File: src/rtl/dsa_bil_pkg.sv
`default_nettype none
// ============================================================================
// Package  : dsa_bil_pkg
// Brief    : Shared widths, FSM states and neighbourhood type for the
//            bilinear fetch controller.
// Revision : 1.0 - initial release
// ============================================================================
package dsa_bil_pkg;

    localparam int C_W_BITS = 6;
    localparam int C_H_BITS = 6;
    localparam int C_ADDR_W = 12;
    localparam int C_FRAC_W = 8;

    typedef enum logic [2:0] {
        IDLE = 3'd0,
        A0   = 3'd1,
        A1   = 3'd2,
        A2   = 3'd3,
        A3   = 3'd4,
        CAP  = 3'd5,
        OUT  = 3'd6
    } fetch_state_t;

    typedef struct packed {
        logic [7:0]          p00;
        logic [7:0]          p01;
        logic [7:0]          p10;
        logic [7:0]          p11;
        logic [C_FRAC_W-1:0] fx;
        logic [C_FRAC_W-1:0] fy;
    } bil_nbhd_t;

    // A configured dimension of zero behaves as a one-pixel dimension.
    function automatic logic [31:0] dim_eff(input logic [31:0] v);
        return (v == 32'd0) ? 32'd1 : v;
    endfunction

endpackage
`default_nettype wire

File: src/rtl/dsa_bil_addr_calc.sv
`default_nettype none
// ============================================================================
// Module   : dsa_bil_addr_calc
// Brief    : Edge clamp and y*w+x RAM address for one of four neighbours.
// Revision : 1.0 - initial release
// ============================================================================
module dsa_bil_addr_calc
    import dsa_bil_pkg::*;
#(
    parameter int W_BITS = C_W_BITS,
    parameter int H_BITS = C_H_BITS,
    parameter int ADDR_W = C_ADDR_W
) (
    input  logic [W_BITS-1:0] x,
    input  logic [H_BITS-1:0] y,
    input  logic [W_BITS:0]   cfg_w,
    input  logic [H_BITS:0]   cfg_h,
    input  logic [1:0]        sel,
    output logic [ADDR_W-1:0] addr
);

    logic [W_BITS:0] w_w_eff;
    logic [H_BITS:0] w_h_eff;
    logic [W_BITS:0] w_x_max;
    logic [H_BITS:0] w_y_max;
    logic [W_BITS:0] w_xc;
    logic [H_BITS:0] w_yc;
    logic [W_BITS:0] w_x1;
    logic [H_BITS:0] w_y1;
    logic [W_BITS:0] w_xsel;
    logic [H_BITS:0] w_ysel;

    always_comb begin
        w_w_eff = (cfg_w == '0) ? (W_BITS+1)'(1) : cfg_w;
        w_h_eff = (cfg_h == '0) ? (H_BITS+1)'(1) : cfg_h;
        w_x_max = w_w_eff - (W_BITS+1)'(1);
        w_y_max = w_h_eff - (H_BITS+1)'(1);
        w_xc    = ({1'b0, x} < w_x_max) ? {1'b0, x} : w_x_max;
        w_yc    = ({1'b0, y} < w_y_max) ? {1'b0, y} : w_y_max;
        w_x1    = (w_xc == w_x_max) ? w_xc : w_xc + (W_BITS+1)'(1);
        w_y1    = (w_yc == w_y_max) ? w_yc : w_yc + (H_BITS+1)'(1);
        // sel bit 0 picks the right column, bit 1 the lower row.
        w_xsel  = sel[0] ? w_x1 : w_xc;
        w_ysel  = sel[1] ? w_y1 : w_yc;
        addr    = ADDR_W'(w_ysel) * ADDR_W'(w_w_eff) + ADDR_W'(w_xsel);
    end

endmodule
`default_nettype wire

File: src/rtl/dsa_bil_fetch_ctrl.sv
`default_nettype none
// ============================================================================
// Module   : dsa_bil_fetch_ctrl
// Brief    : Fetches a clamped 2x2 pixel neighbourhood from image RAM and
//            hands it to the bilinear interpolator with valid/ready.
// Revision : 1.0 - initial release
// ============================================================================
module dsa_bil_fetch_ctrl
    import dsa_bil_pkg::*;
#(
    parameter int W_BITS = C_W_BITS,
    parameter int H_BITS = C_H_BITS,
    parameter int ADDR_W = C_ADDR_W,
    parameter int FRAC_W = C_FRAC_W
) (
    input  logic              clk,
    input  logic              rst_n,
    input  logic [W_BITS:0]   cfg_w,
    input  logic [H_BITS:0]   cfg_h,
    input  logic              req_valid,
    output logic              req_ready,
    input  logic [W_BITS-1:0] req_x,
    input  logic [H_BITS-1:0] req_y,
    input  logic [FRAC_W-1:0] req_fx,
    input  logic [FRAC_W-1:0] req_fy,
    output logic [ADDR_W-1:0] mem_raddr,
    input  logic [7:0]        mem_rdata,
    output logic              out_valid,
    input  logic              out_ready,
    output logic [7:0]        out_p00,
    output logic [7:0]        out_p01,
    output logic [7:0]        out_p10,
    output logic [7:0]        out_p11,
    output logic [FRAC_W-1:0] out_fx,
    output logic [FRAC_W-1:0] out_fy,
    output logic              busy,
    output logic [15:0]       fetch_count
);

    generate
        if (FRAC_W != C_FRAC_W || ADDR_W < W_BITS + H_BITS) begin : g_param_check
            $error("dsa_bil_fetch_ctrl: unsupported parameter combination");
        end
    endgenerate

    fetch_state_t      r_state;
    logic [W_BITS-1:0] r_x;
    logic [H_BITS-1:0] r_y;
    logic [W_BITS:0]   r_cfg_w;
    logic [H_BITS:0]   r_cfg_h;
    bil_nbhd_t         r_nbhd;
    logic              r_out_valid;
    logic [15:0]       r_fetch_count;
    logic [ADDR_W-1:0] r_raddr;
    logic [ADDR_W-1:0] w_addr;
    logic [1:0]        w_sel;
    logic              w_issue;

    dsa_bil_addr_calc #(
        .W_BITS (W_BITS),
        .H_BITS (H_BITS),
        .ADDR_W (ADDR_W)
    ) u_addr_calc (
        .x     (r_x),
        .y     (r_y),
        .cfg_w (r_cfg_w),
        .cfg_h (r_cfg_h),
        .sel   (w_sel),
        .addr  (w_addr)
    );

    always_comb begin
        w_sel   = 2'd0;
        w_issue = 1'b0;
        case (r_state)
            A0:      begin w_sel = 2'd0; w_issue = 1'b1; end
            A1:      begin w_sel = 2'd1; w_issue = 1'b1; end
            A2:      begin w_sel = 2'd2; w_issue = 1'b1; end
            A3:      begin w_sel = 2'd3; w_issue = 1'b1; end
            default: begin w_sel = 2'd0; w_issue = 1'b0; end
        endcase
    end

    // Address is live while issuing; otherwise the last issued address is held.
    assign mem_raddr   = w_issue ? w_addr : r_raddr;
    assign req_ready   = (r_state == IDLE);
    assign busy        = (r_state != IDLE);
    assign out_valid   = r_out_valid;
    assign out_p00     = r_nbhd.p00;
    assign out_p01     = r_nbhd.p01;
    assign out_p10     = r_nbhd.p10;
    assign out_p11     = r_nbhd.p11;
    assign out_fx      = r_nbhd.fx;
    assign out_fy      = r_nbhd.fy;
    assign fetch_count = r_fetch_count;

    always_ff @(posedge clk or negedge rst_n) begin
        if (!rst_n) begin
            r_state       <= IDLE;
            r_x           <= '0;
            r_y           <= '0;
            r_cfg_w       <= '0;
            r_cfg_h       <= '0;
            r_nbhd        <= '0;
            r_out_valid   <= 1'b0;
            r_fetch_count <= 16'd0;
            r_raddr       <= '0;
        end else begin
            if (w_issue) begin
                r_raddr <= w_addr;
            end
            // Read data lags the address by one cycle, so each capture
            // happens in the state after its address was issued.
            case (r_state)
                IDLE: begin
                    if (req_valid) begin
                        r_x       <= req_x;
                        r_y       <= req_y;
                        r_cfg_w   <= cfg_w;
                        r_cfg_h   <= cfg_h;
                        r_nbhd.fx <= req_fx;
                        r_nbhd.fy <= req_fy;
                        r_state   <= A0;
                    end
                end
                A0: r_state <= A1;
                A1: begin
                    r_nbhd.p00 <= mem_rdata;
                    r_state    <= A2;
                end
                A2: begin
                    r_nbhd.p01 <= mem_rdata;
                    r_state    <= A3;
                end
                A3: begin
                    r_nbhd.p10 <= mem_rdata;
                    r_state    <= CAP;
                end
                CAP: begin
                    r_nbhd.p11  <= mem_rdata;
                    r_out_valid <= 1'b1;
                    r_state     <= OUT;
                end
                OUT: begin
                    if (out_ready) begin
                        r_out_valid   <= 1'b0;
                        r_fetch_count <= r_fetch_count + 16'd1;
                        r_state       <= IDLE;
                    end
                end
                default: r_state <= IDLE;
            endcase
        end
    end

    a_area_fits: assert property (@(posedge clk) disable iff (!rst_n)
        (r_state != IDLE) |->
            (({32'd0, dim_eff(32'(r_cfg_w))} * {32'd0, dim_eff(32'(r_cfg_h))})
                <= (64'd1 << ADDR_W)));

endmodule
`default_nettype wire

File: config.mk
export PLATFORM = asap7
export DESIGN_NAME = dsa_bil_fetch_ctrl
export DESIGN_NICKNAME = d
export VERILOG_FILES = /design/src/rtl/dsa_bil_pkg.sv /design/src/rtl/dsa_bil_addr_calc.sv /design/src/rtl/dsa_bil_fetch_ctrl.sv
export SDC_FILE = /design/constraint.sdc
export NUM_CORES = 1
export LEC_CHECK = 0
export ABC_CLOCK_PERIOD_IN_PS = 1366
export BUFFER_PORTS_ARGS = -buffer_cell BUFx2_ASAP7_75t_R
export CELL_PAD_IN_SITES_DETAIL_PLACEMENT = 0
export CELL_PAD_IN_SITES_GLOBAL_PLACEMENT = 1
export CORE_MARGIN = 2
export CORE_UTILIZATION = 40
export CORNER = TC
export DETAILED_ROUTE_END_ITERATION = 7
export GPL_TIMING_DRIVEN = 0
export HOLD_SLACK_MARGIN = 12.0
export PLACE_DENSITY_LB_ADDON = 0.1
export SYNTH_ARGS = -nofsm -noshare
export SYNTH_HDL_FRONTEND = slang
export SYNTH_SLANG_ARGS = --single-unit
export TNS_END_PERCENT = 1
File: constraint.sdc
# times in ps, capacitances in fF
create_clock -name clk -period 1366 [get_ports clk]
set_clock_uncertainty 10 [all_clocks]
set_input_delay 273.2 -clock clk [delete_from_list [all_inputs] [get_ports clk]]
set_output_delay 273.2 -clock clk [all_outputs]
set_load 5 [all_outputs]
======== Yosys cells after proc, flatten, opt, wreduce, memory -nomap -nowiden ========
Cells that the tools add are included.
word-level totals
  bits in registers ....................... 106
  latch bits .............................. 0
  RAM bits ................................ 0
  ROM bits ................................ 0
  output and inout bits ................... 79
  memories kept ........................... 0
operators by class
  $add $sub $neg .......................... 6
  multiply operators ...................... 1
  divide/modulo/power cells ............... 0
  order comparisons ....................... 2
  eq/ne operators ......................... 10
  shift operators ......................... 0
  mux-type cells .......................... 16
  bitwise logic cells ..................... 0
  reduce and logical (&&, ||, !) cells .... 10
operators with widths
  kind                   number
  $mux 7                 8
  $pmux 3 s7             1
  $add 16x1->16 const B  1
  $add 7x1->7 const B    2
  $eq 7x7->1             2
  $logic_not 7->1        2
  $lt 6x7->1             2
  $sub 7x1->7 const B    2
  $add 12x7->12          1
  $mul 7x7->12           1
  $mux 12                1
  $eq 3x3->1 const B     3
  $reduce_and 2->1       4
  $eq 3x2->1 const B     2
  $mux 3                 2
  $pmux 2 s3             1
  $ne 2x2->1 const B     2
  $reduce_or 4->1        1
  $eq 3x1->1 const B     1
  $logic_not 3->1        1
  $reduce_bool 3->1      1
  $mux 1                 2
  $pmux 1 s2             1
  $reduce_bool 2->1      1

======== Depth between registers and ports, before layout ========
Gate-level depths: netlist of run 1.
  depth in word-level cells ............... 11
  mapped depth ............................ 28

======== Hierarchy ========
A second synthesis of run 1 with hierarchy kept.
second synthesis, totals
  cell total of the unflattened synthesis .. 839
  area total of the unflattened synthesis .. 109.948 sq um
by module, submodules not included
  module              times used  cells each  area an instance (sq um)
  dsa_bil_fetch_ctrl  1           454         67.389
  dsa_bil_addr_calc   1           385         42.559

======== Least setup slack after synthesis of run 1 ========
No wires, ideal clock.
  path type ............................... flip-flop to output port
  from .................................... register r_cfg_h[5]
  to ...................................... output port mem_raddr[11]
  arrival time ............................ 899.0 ps
  required time ........................... 1082.8 ps
  path slack .............................. 183.8 ps
  stages on the path, launching flop included .. 25
  buffers on the path ..................... 2
  cells stage by stage .................... DFFASRHQNx1 -> AND4x2 -> OR4x1 -> XOR2x2 -> NAND2x1 -> AO21x1 -> AOI22x1 -> BUFx6f -> AO21x1 -> AO21x1 -> BUFx2 -> OR2x2 -> FAx1 -> XNOR2x2 -> FAx1 -> FAx1 -> FAx1 -> INVx1 -> FAx1 -> MAJx2 -> MAJx2 -> INVx1 -> AO31x2 -> AND4x1 -> OR3x1
on the way
  word-level cells in the longest chain between the ends .. 11
  elaborated cells between the ends (all ways) .. 12
RTL lines
  element                                           RTL line                   RTL
  start, declared                                   dsa_bil_fetch_ctrl.sv:50   logic [H_BITS:0] r_cfg_h;
  start signal, assigned                            dsa_bil_fetch_ctrl.sv:120  r_cfg_h <= cfg_h;
  $logic_not 7->1                                   dsa_bil_addr_calc.sv:35    w_h_eff = (cfg_h == '0) ? (H_BITS+1)'(1) : cfg_h;
  $mux 7 *                                          dsa_bil_addr_calc.sv:35
  $sub 7x1->7 *                                     dsa_bil_addr_calc.sv:37    w_y_max = w_h_eff - (H_BITS+1)'(1);
  $lt 6x7->1                                        dsa_bil_addr_calc.sv:39    w_yc = ({1'b0, y} < w_y_max) ? {1'b0, y} : w_y_max;
  $mux 7                                            dsa_bil_addr_calc.sv:39
  $add 7x1->7 / $eq 7x7->1 (equally long branches)  dsa_bil_addr_calc.sv:41    w_y1 = (w_yc == w_y_max) ? w_yc : w_yc + (H_BITS+1)'(1);
  $mux 7                                            dsa_bil_addr_calc.sv:41
  $mux 7 *                                          dsa_bil_addr_calc.sv:44    w_ysel = sel[1] ? w_y1 : w_yc;
  $mul 7x7->12 *                                    dsa_bil_addr_calc.sv:45    addr = ADDR_W'(w_ysel) * ADDR_W'(w_w_eff) + ADDR_W'(w_xsel);
  $add 12x7->12 *                                   dsa_bil_addr_calc.sv:45
  $mux 12 *                                         --
  end, declared                                     dsa_bil_fetch_ctrl.sv:26   output logic [ADDR_W-1:0] mem_raddr,
Every way passes the cells marked *; elsewhere a longest branch is shown, timed or not.

======== Final worst setup path of run 1 ========
  from .................................... register r_cfg_h[1]
  to ...................................... output port mem_raddr[11]
The elaborated chain is that of the path after synthesis.

==> results of run 1 <==
[registers in the layout, summed over array words and instances, names as in the netlist]
register	cells
out_p11	8
r_cfg_w	7
out_p00	8
r_raddr	12
out_fx	8
out_p10	8
r_state	3
out_valid	1
fetch_count	16
r_y	6
r_x	6
out_fy	8
out_p01	8
r_cfg_h	7
[metal layers]
metal  global-route usage  share of wire  vias to the layer above  routed length, um
M7                      0              0                        -                  0
M6                      0              0                        0                  0
M5                 0.0242          0.050                        0                113
M4                 0.0357           0.11                       92                239
M3                  0.125           0.45                      322               1020
M2                  0.150           0.39                     3997                877
M1                      -              -                     2772                  -
[stage by stage]
step	instance area [um^2]	setup WS (ps)	hold slack, ps
after floorplan	108	184	45.2
after global placement	121	104	47.3
after detailed placement	122	105	47.8
after CTS	124	20.6	46.4
after global routing	125	6.58	48.9
final	125	55.9	46.1
[final timing paths]
path	endpoint	slack, ps
setup / recovery	mem_raddr[11]	56
hold / removal	out_valid	46
setup reg to reg	r_raddr[11]	420
hold reg to reg	out_valid	46
max in group asynchronous	out_p00[4]	1052
min in group asynchronous	r_y[5]	197
[cells by family (layout without fill, tap and decap cells)]
group | count (synthesis) | count (layout) | synth area share
and+or+nand+nor | 227 | 227 | 0.200
DFF | 106 | 106 | 0.388
buffers and inverters | 150 | 305 | 0.0738
adders and majority gates | 33 | 33 | 0.0594
AOI/OAI and AO/OA | 178 | 178 | 0.182
xor gates and xnor gates | 62 | 62 | 0.0963
other | 1 | 106 | 0.000422
[layout by cell type (no fill, tap or decap), types with 2 or more instances in the layout]
cell type and count:
OA21x2 8, AO21x1 105, OAI21x1 20, AND3x1 7
BUFx3 8, OR4x1 5, AO221x1 9, NOR2x1 109
INVx1 116, AND2x2 34, OR3x1 15, TIEHIx1 106
XOR2x2 13, XNOR2x1 2, FAx1 25, OA211x2 13
DFFASRHQNx1 106, AND4x1 8, BUFx2 161, AOI21x1 6
BUFx4 9, OA22x2 3, NOR3x1 3, AO211x2 3
NAND2x1 17, AOI22x1 2, OAI22x1 3, MAJx2 8
OR2x2 22, XNOR2x2 47, NAND3x1 5, AO31x2 3
[worst max-delay path, stage by stage, from the launching register on]
cell         delay, ps
DFFASRHQNx1         61
BUFx3               31
AND4x1              34
OA211x2             44
OR3x1               34
NAND2x1             13
AO21x1              36
AOI22x1             29
BUFx6f              32
AO21x1              27
AO21x1              21
BUFx2               32
OR2x2               33
FAx1                56
XNOR2x2             48
FAx1                57
FAx1                81
FAx1                49
INVx1               22
FAx1                36
MAJx2               38
MAJx2               26
INVx1               11
AO31x2              22
AND4x1              17
OR3x1               31
BUFx2               29
[cell type report]
type,instances,share of cell area
buffer,33,0.0201
clock inverter,7,0.0105
inverter,117,0.0412
tap,116,0.0272
tie,106,0.0372
sequential,106,0.323
clock buffer,9,0.00737
multi-input combinational,500,0.447
timing repair buffer,139,0.0870
==> results.cfg, run 1 <==
[logic_synthesis]
ys_async_sr_fraction = 1.00
synth.most_common_cell = INVx1
synth_area_leader_cell = DFFASRHQNx1
syn_area_um2 = 104
ys_top_cells_by_area = DFFASRHQNx1, NOR2x1, AO21x1, XNOR2x2, FAx1
synth_seq_cells = 106
synthDistinctLibCells = 38
syn_avg_cell_area_um2 = 0.137
ys_seq_area_frac = 0.388
synthesis.instances = 757
netlist.area_leader.share = 0.388
yosys_warnings = 1
synthTopCellsByCount = INVx1, NOR2x1, DFFASRHQNx1, AO21x1, XNOR2x2
synthFlopType = DFFASRHQNx1

[worst_setup_path]
path_max_fanout = 10
r2r_cells = 25
cp-end-kind = output pin
critPathLaunch = r_cfg_h[1]
cp.arrival_ps = 1027
rr_startpoint = r_cfg_h[1]
cp.required_ps = 1083
path_class = flip-flop to output pin
critPathLaunchType = flip-flop

[layout]
stdcell_count = 1133
drive_gt1_frac = 0.338
layout.nets = 1091
n_fill_cell = 1434
postLayoutCoreUtil = 0.498
multi_input_area_um2 = 55.7
diodes = 0
area.sequential_um2 = 40.2
area_delta_synth_final_pct = 20.3

[routing]
vias_per_cell = 6.34
vias = 7183
drc = 0
wirelength_um = 2250
drt-initial-drc-count = 137
dr.pass1.iters = 4
ant_nets = 0
wl_per_cell_um = 1.98

[clocking]
ctsLongestPathBuffers = 2
ctsHoldBuffers = 0
cts_resized = 0
cts.clk_slew.worst_paths_ps = 36
cts-htree-levels = 3
cts-root-buf = BUFx4
cts_buffers = 9
cts_tree = done
clk_latency_ps = 73
cts_setup_buffers = 0
clock-sinks = 106

[place]
hpwl_um = 1800
dp.cells = 1112
portBuffers = 132
gp_congestion = 0.559

[global_routing]
grt_max_degree = 40
grt_pass1_wl_um = 3560
grt.total_usage = 0.0679
grt_pass1_vias = 6769
overflow = 0

[sta]
slew_violations = 0
fin_crit_ps = 1310
rsz0062_at_grt = false
worst_slew_pin_slew_ps = 129
setup_viol = 0
finalHoldViolations = 0
fmax_mhz = 763
fin_crit_sh = 0.959
slew_headroom = 0.597
fin_tns_setup_ps = 0

[floorplan]
start_util = 0.414
core_area_um2 = 250
row_count = 58
dieHeight_um = 20.1
dieArea_um2 = 404
fp.dieW_um = 20.1
ioPinCount = 133

[outcome]
outcome = finished, final reports clean

[worst_hold_path]
min_path_cells = 1
holdCritPathClass = flip-flop to flip-flop
min_from = out_valid

[job]
maxCapViolCount = 0
Power of run 1 is left out: the tool's default activity adds up to more than one toggle a clock period on the data nets, which glitch-free logic cannot reach.
==> run 2, diff against run 1 <==
Settings changed: PLACE_DENSITY from default to 0.85, PLACE_DENSITY_LB_ADDON 0.1 to default.
==> run 2 against run 1 <==
Maximum frequency fell by 0.77%; register-to-register slack got worse by 11 ps; flip-flop and latch count did not move; global-route usage fell by 0.33 points; clock-buffer cell count did not move; critical path depth fell by 1; hold slack got worse by 1.4 ps; final cell count barely moved; routed wire length fell by 4.1%; non-clock buffer count rose by 1; utilization rose by 0.25 points; die area did not move; largest cell class unchanged.
==> results.cfg, run 2 (synthesis gave the netlist of run 1 again) <==
[outcome]
outcome = finished, final reports clean

[sta]
worst_slew_pin_slew_ps = 122
finalHoldViolations = 0
fin_crit_sh = 0.967
slew_headroom = 0.620
fin_crit_ps = 1320
setup_viol = 0
finalWorstSetupSlack_ps = 45.7
slew_violations = 0
fmax_mhz = 757

[routing]
ant_nets = 0
wl_per_cell_um = 1.90
m2Wirelength_um = 848
wl_m3_um = 994
drc = 0
wl_m4_um = 217
vias = 7257
dr.pass1.iters = 3
drt-initial-drc-count = 228
vias_per_cell = 6.40
wirelength_um = 2150

[clocking]
clk_latency_ps = 74
cts.clk_slew.worst_paths_ps = 38
cts_tree = done
cts_buffers = 9
clock-sinks = 106
cts-root-buf = BUFx4
ctsLongestPathBuffers = 2
cts_resized = 0
cts-htree-levels = 3

[global_routing]
grt_max_degree = 42
grt.total_usage = 0.0646
overflow = 0
grt_pass1_wl_um = 3450
grt_pass1_vias = 6614

[layout]
layout_commonest_cell = BUFx2
layout.nets = 1092
area_delta_synth_final_pct = 20.9
diodes = 0
multi_input_area_um2 = 55.7
layout_common_cells = BUFx2, INVx1, NOR2x1
postLayoutCoreUtil = 0.500
largest_reg_flops = 16
n_fill_cell = 1359
drive_gt1_frac = 0.339
area.sequential_um2 = 40.2

[worst_setup_path]
cp-end-kind = output pin
path_class = flip-flop to output pin
cp.arrival_ps = 1037
path_max_fanout = 10
critPathLaunchType = flip-flop
cp.required_ps = 1083

[place]
hpwl_um = 1730
dp_slack_ps = 103
gp_congestion = 0.539
portBuffers = 132

[worst_hold_path]
holdCritPathClass = flip-flop to flip-flop

[job]
maxCapViolCount = 0

[floorplan]
fp.dieW_um = 20.1
dieHeight_um = 20.1
row_count = 58
dieArea_um2 = 404
ioPinCount = 133
start_util = 0.414
core_area_um2 = 250
run 2: changes by cell type in the layout (fill, tap and decap cells not counted):
| cell | delta |
|---|---|
| CKINVDCx6p67 | -1 |
| BUFx3 | +1 |
| INVx6 | +1 |
| BUFx16f | -1 |
| BUFx24 | +1 |
| INVx8 | -1 |
| INVx11 | -1 |
| CKINVDCx11 | +1 |
| INVx4 | -1 |
| CKINVDCx10 | +2 |
run 2: what timing repair did:
item	4_1_cts	5_1_grt
hold endpoints to repair	0	0
setup endpoints to repair	0	3
hold buffers	0	0
setup buffers	0	6
run 2: critical path, cell delays in order, from the launching register on:
cell and delay, ps:
DFFASRHQNx1 85, AND4x2 37, OR4x1 51, XOR2x2 41, NAND2x1 9, AO21x1 40
AOI22x1 34, BUFx6f 31, AO21x1 21, AO21x1 19, BUFx2 33, OR2x2 30
FAx1 59, XNOR2x2 49, FAx1 58, FAx1 83, FAx1 50, INVx1 22
FAx1 36, MAJx2 38, MAJx2 26, INVx1 11, AO31x2 21, AND4x1 16
OR3x1 31, BUFx2 29
run 2: layout make-up:
| cell class | instances | area share |
|---|---|---|
| multi-input cells | 500 | 0.445 |
| tie cells | 106 | 0.0370 |
| clock buffers | 9 | 0.00734 |
| repair buffers | 140 | 0.0882 |
| clock inverters | 7 | 0.0139 |
| flip-flops and latches | 106 | 0.321 |
| well taps | 116 | 0.0270 |
| plain buffers | 33 | 0.0200 |
| inverters | 117 | 0.0410 |
run 2: final timing paths:
path,slack (ps),endpoint,from,cells past startpoint
max,46,mem_raddr[11],r_cfg_h[5],25
min,45,out_valid,out_valid,1
max reg2reg,409,r_raddr[10],r_cfg_h[5],23
min reg2reg,45,out_valid,out_valid,1
max in group asynchronous,1013,r_raddr[10],rst_n,3
min in group asynchronous,193,out_fx[1],rst_n,1
run 2: metrics by stage:
stage / instance area [um^2] / hold slack (ps) / setup TNS (ps) / instances
final: 125 / 44.7 / 0 / 1134
after global routing: 125 / 47.8 / -0.349 / 1134
after CTS: 125 / 45.3 / 0 / 1128
after detailed placement: 122 / 46.9 / 0 / 1112
after global placement: 121 / 46.6 / 0 / 1110
after floorplan: 108 / 45.2 / 0 / 862
run 2: routing by layer:
layer	vias to the layer above	GRT usage	share of wire
M7	-	0	0
M6	0	0	0
M5	0	0.0191	0.043
M4	85	0.0299	0.10
M3	356	0.121	0.46
M2	4043	0.148	0.39
M1	2773	-	-
Power of run 2 is left out for the same reason.
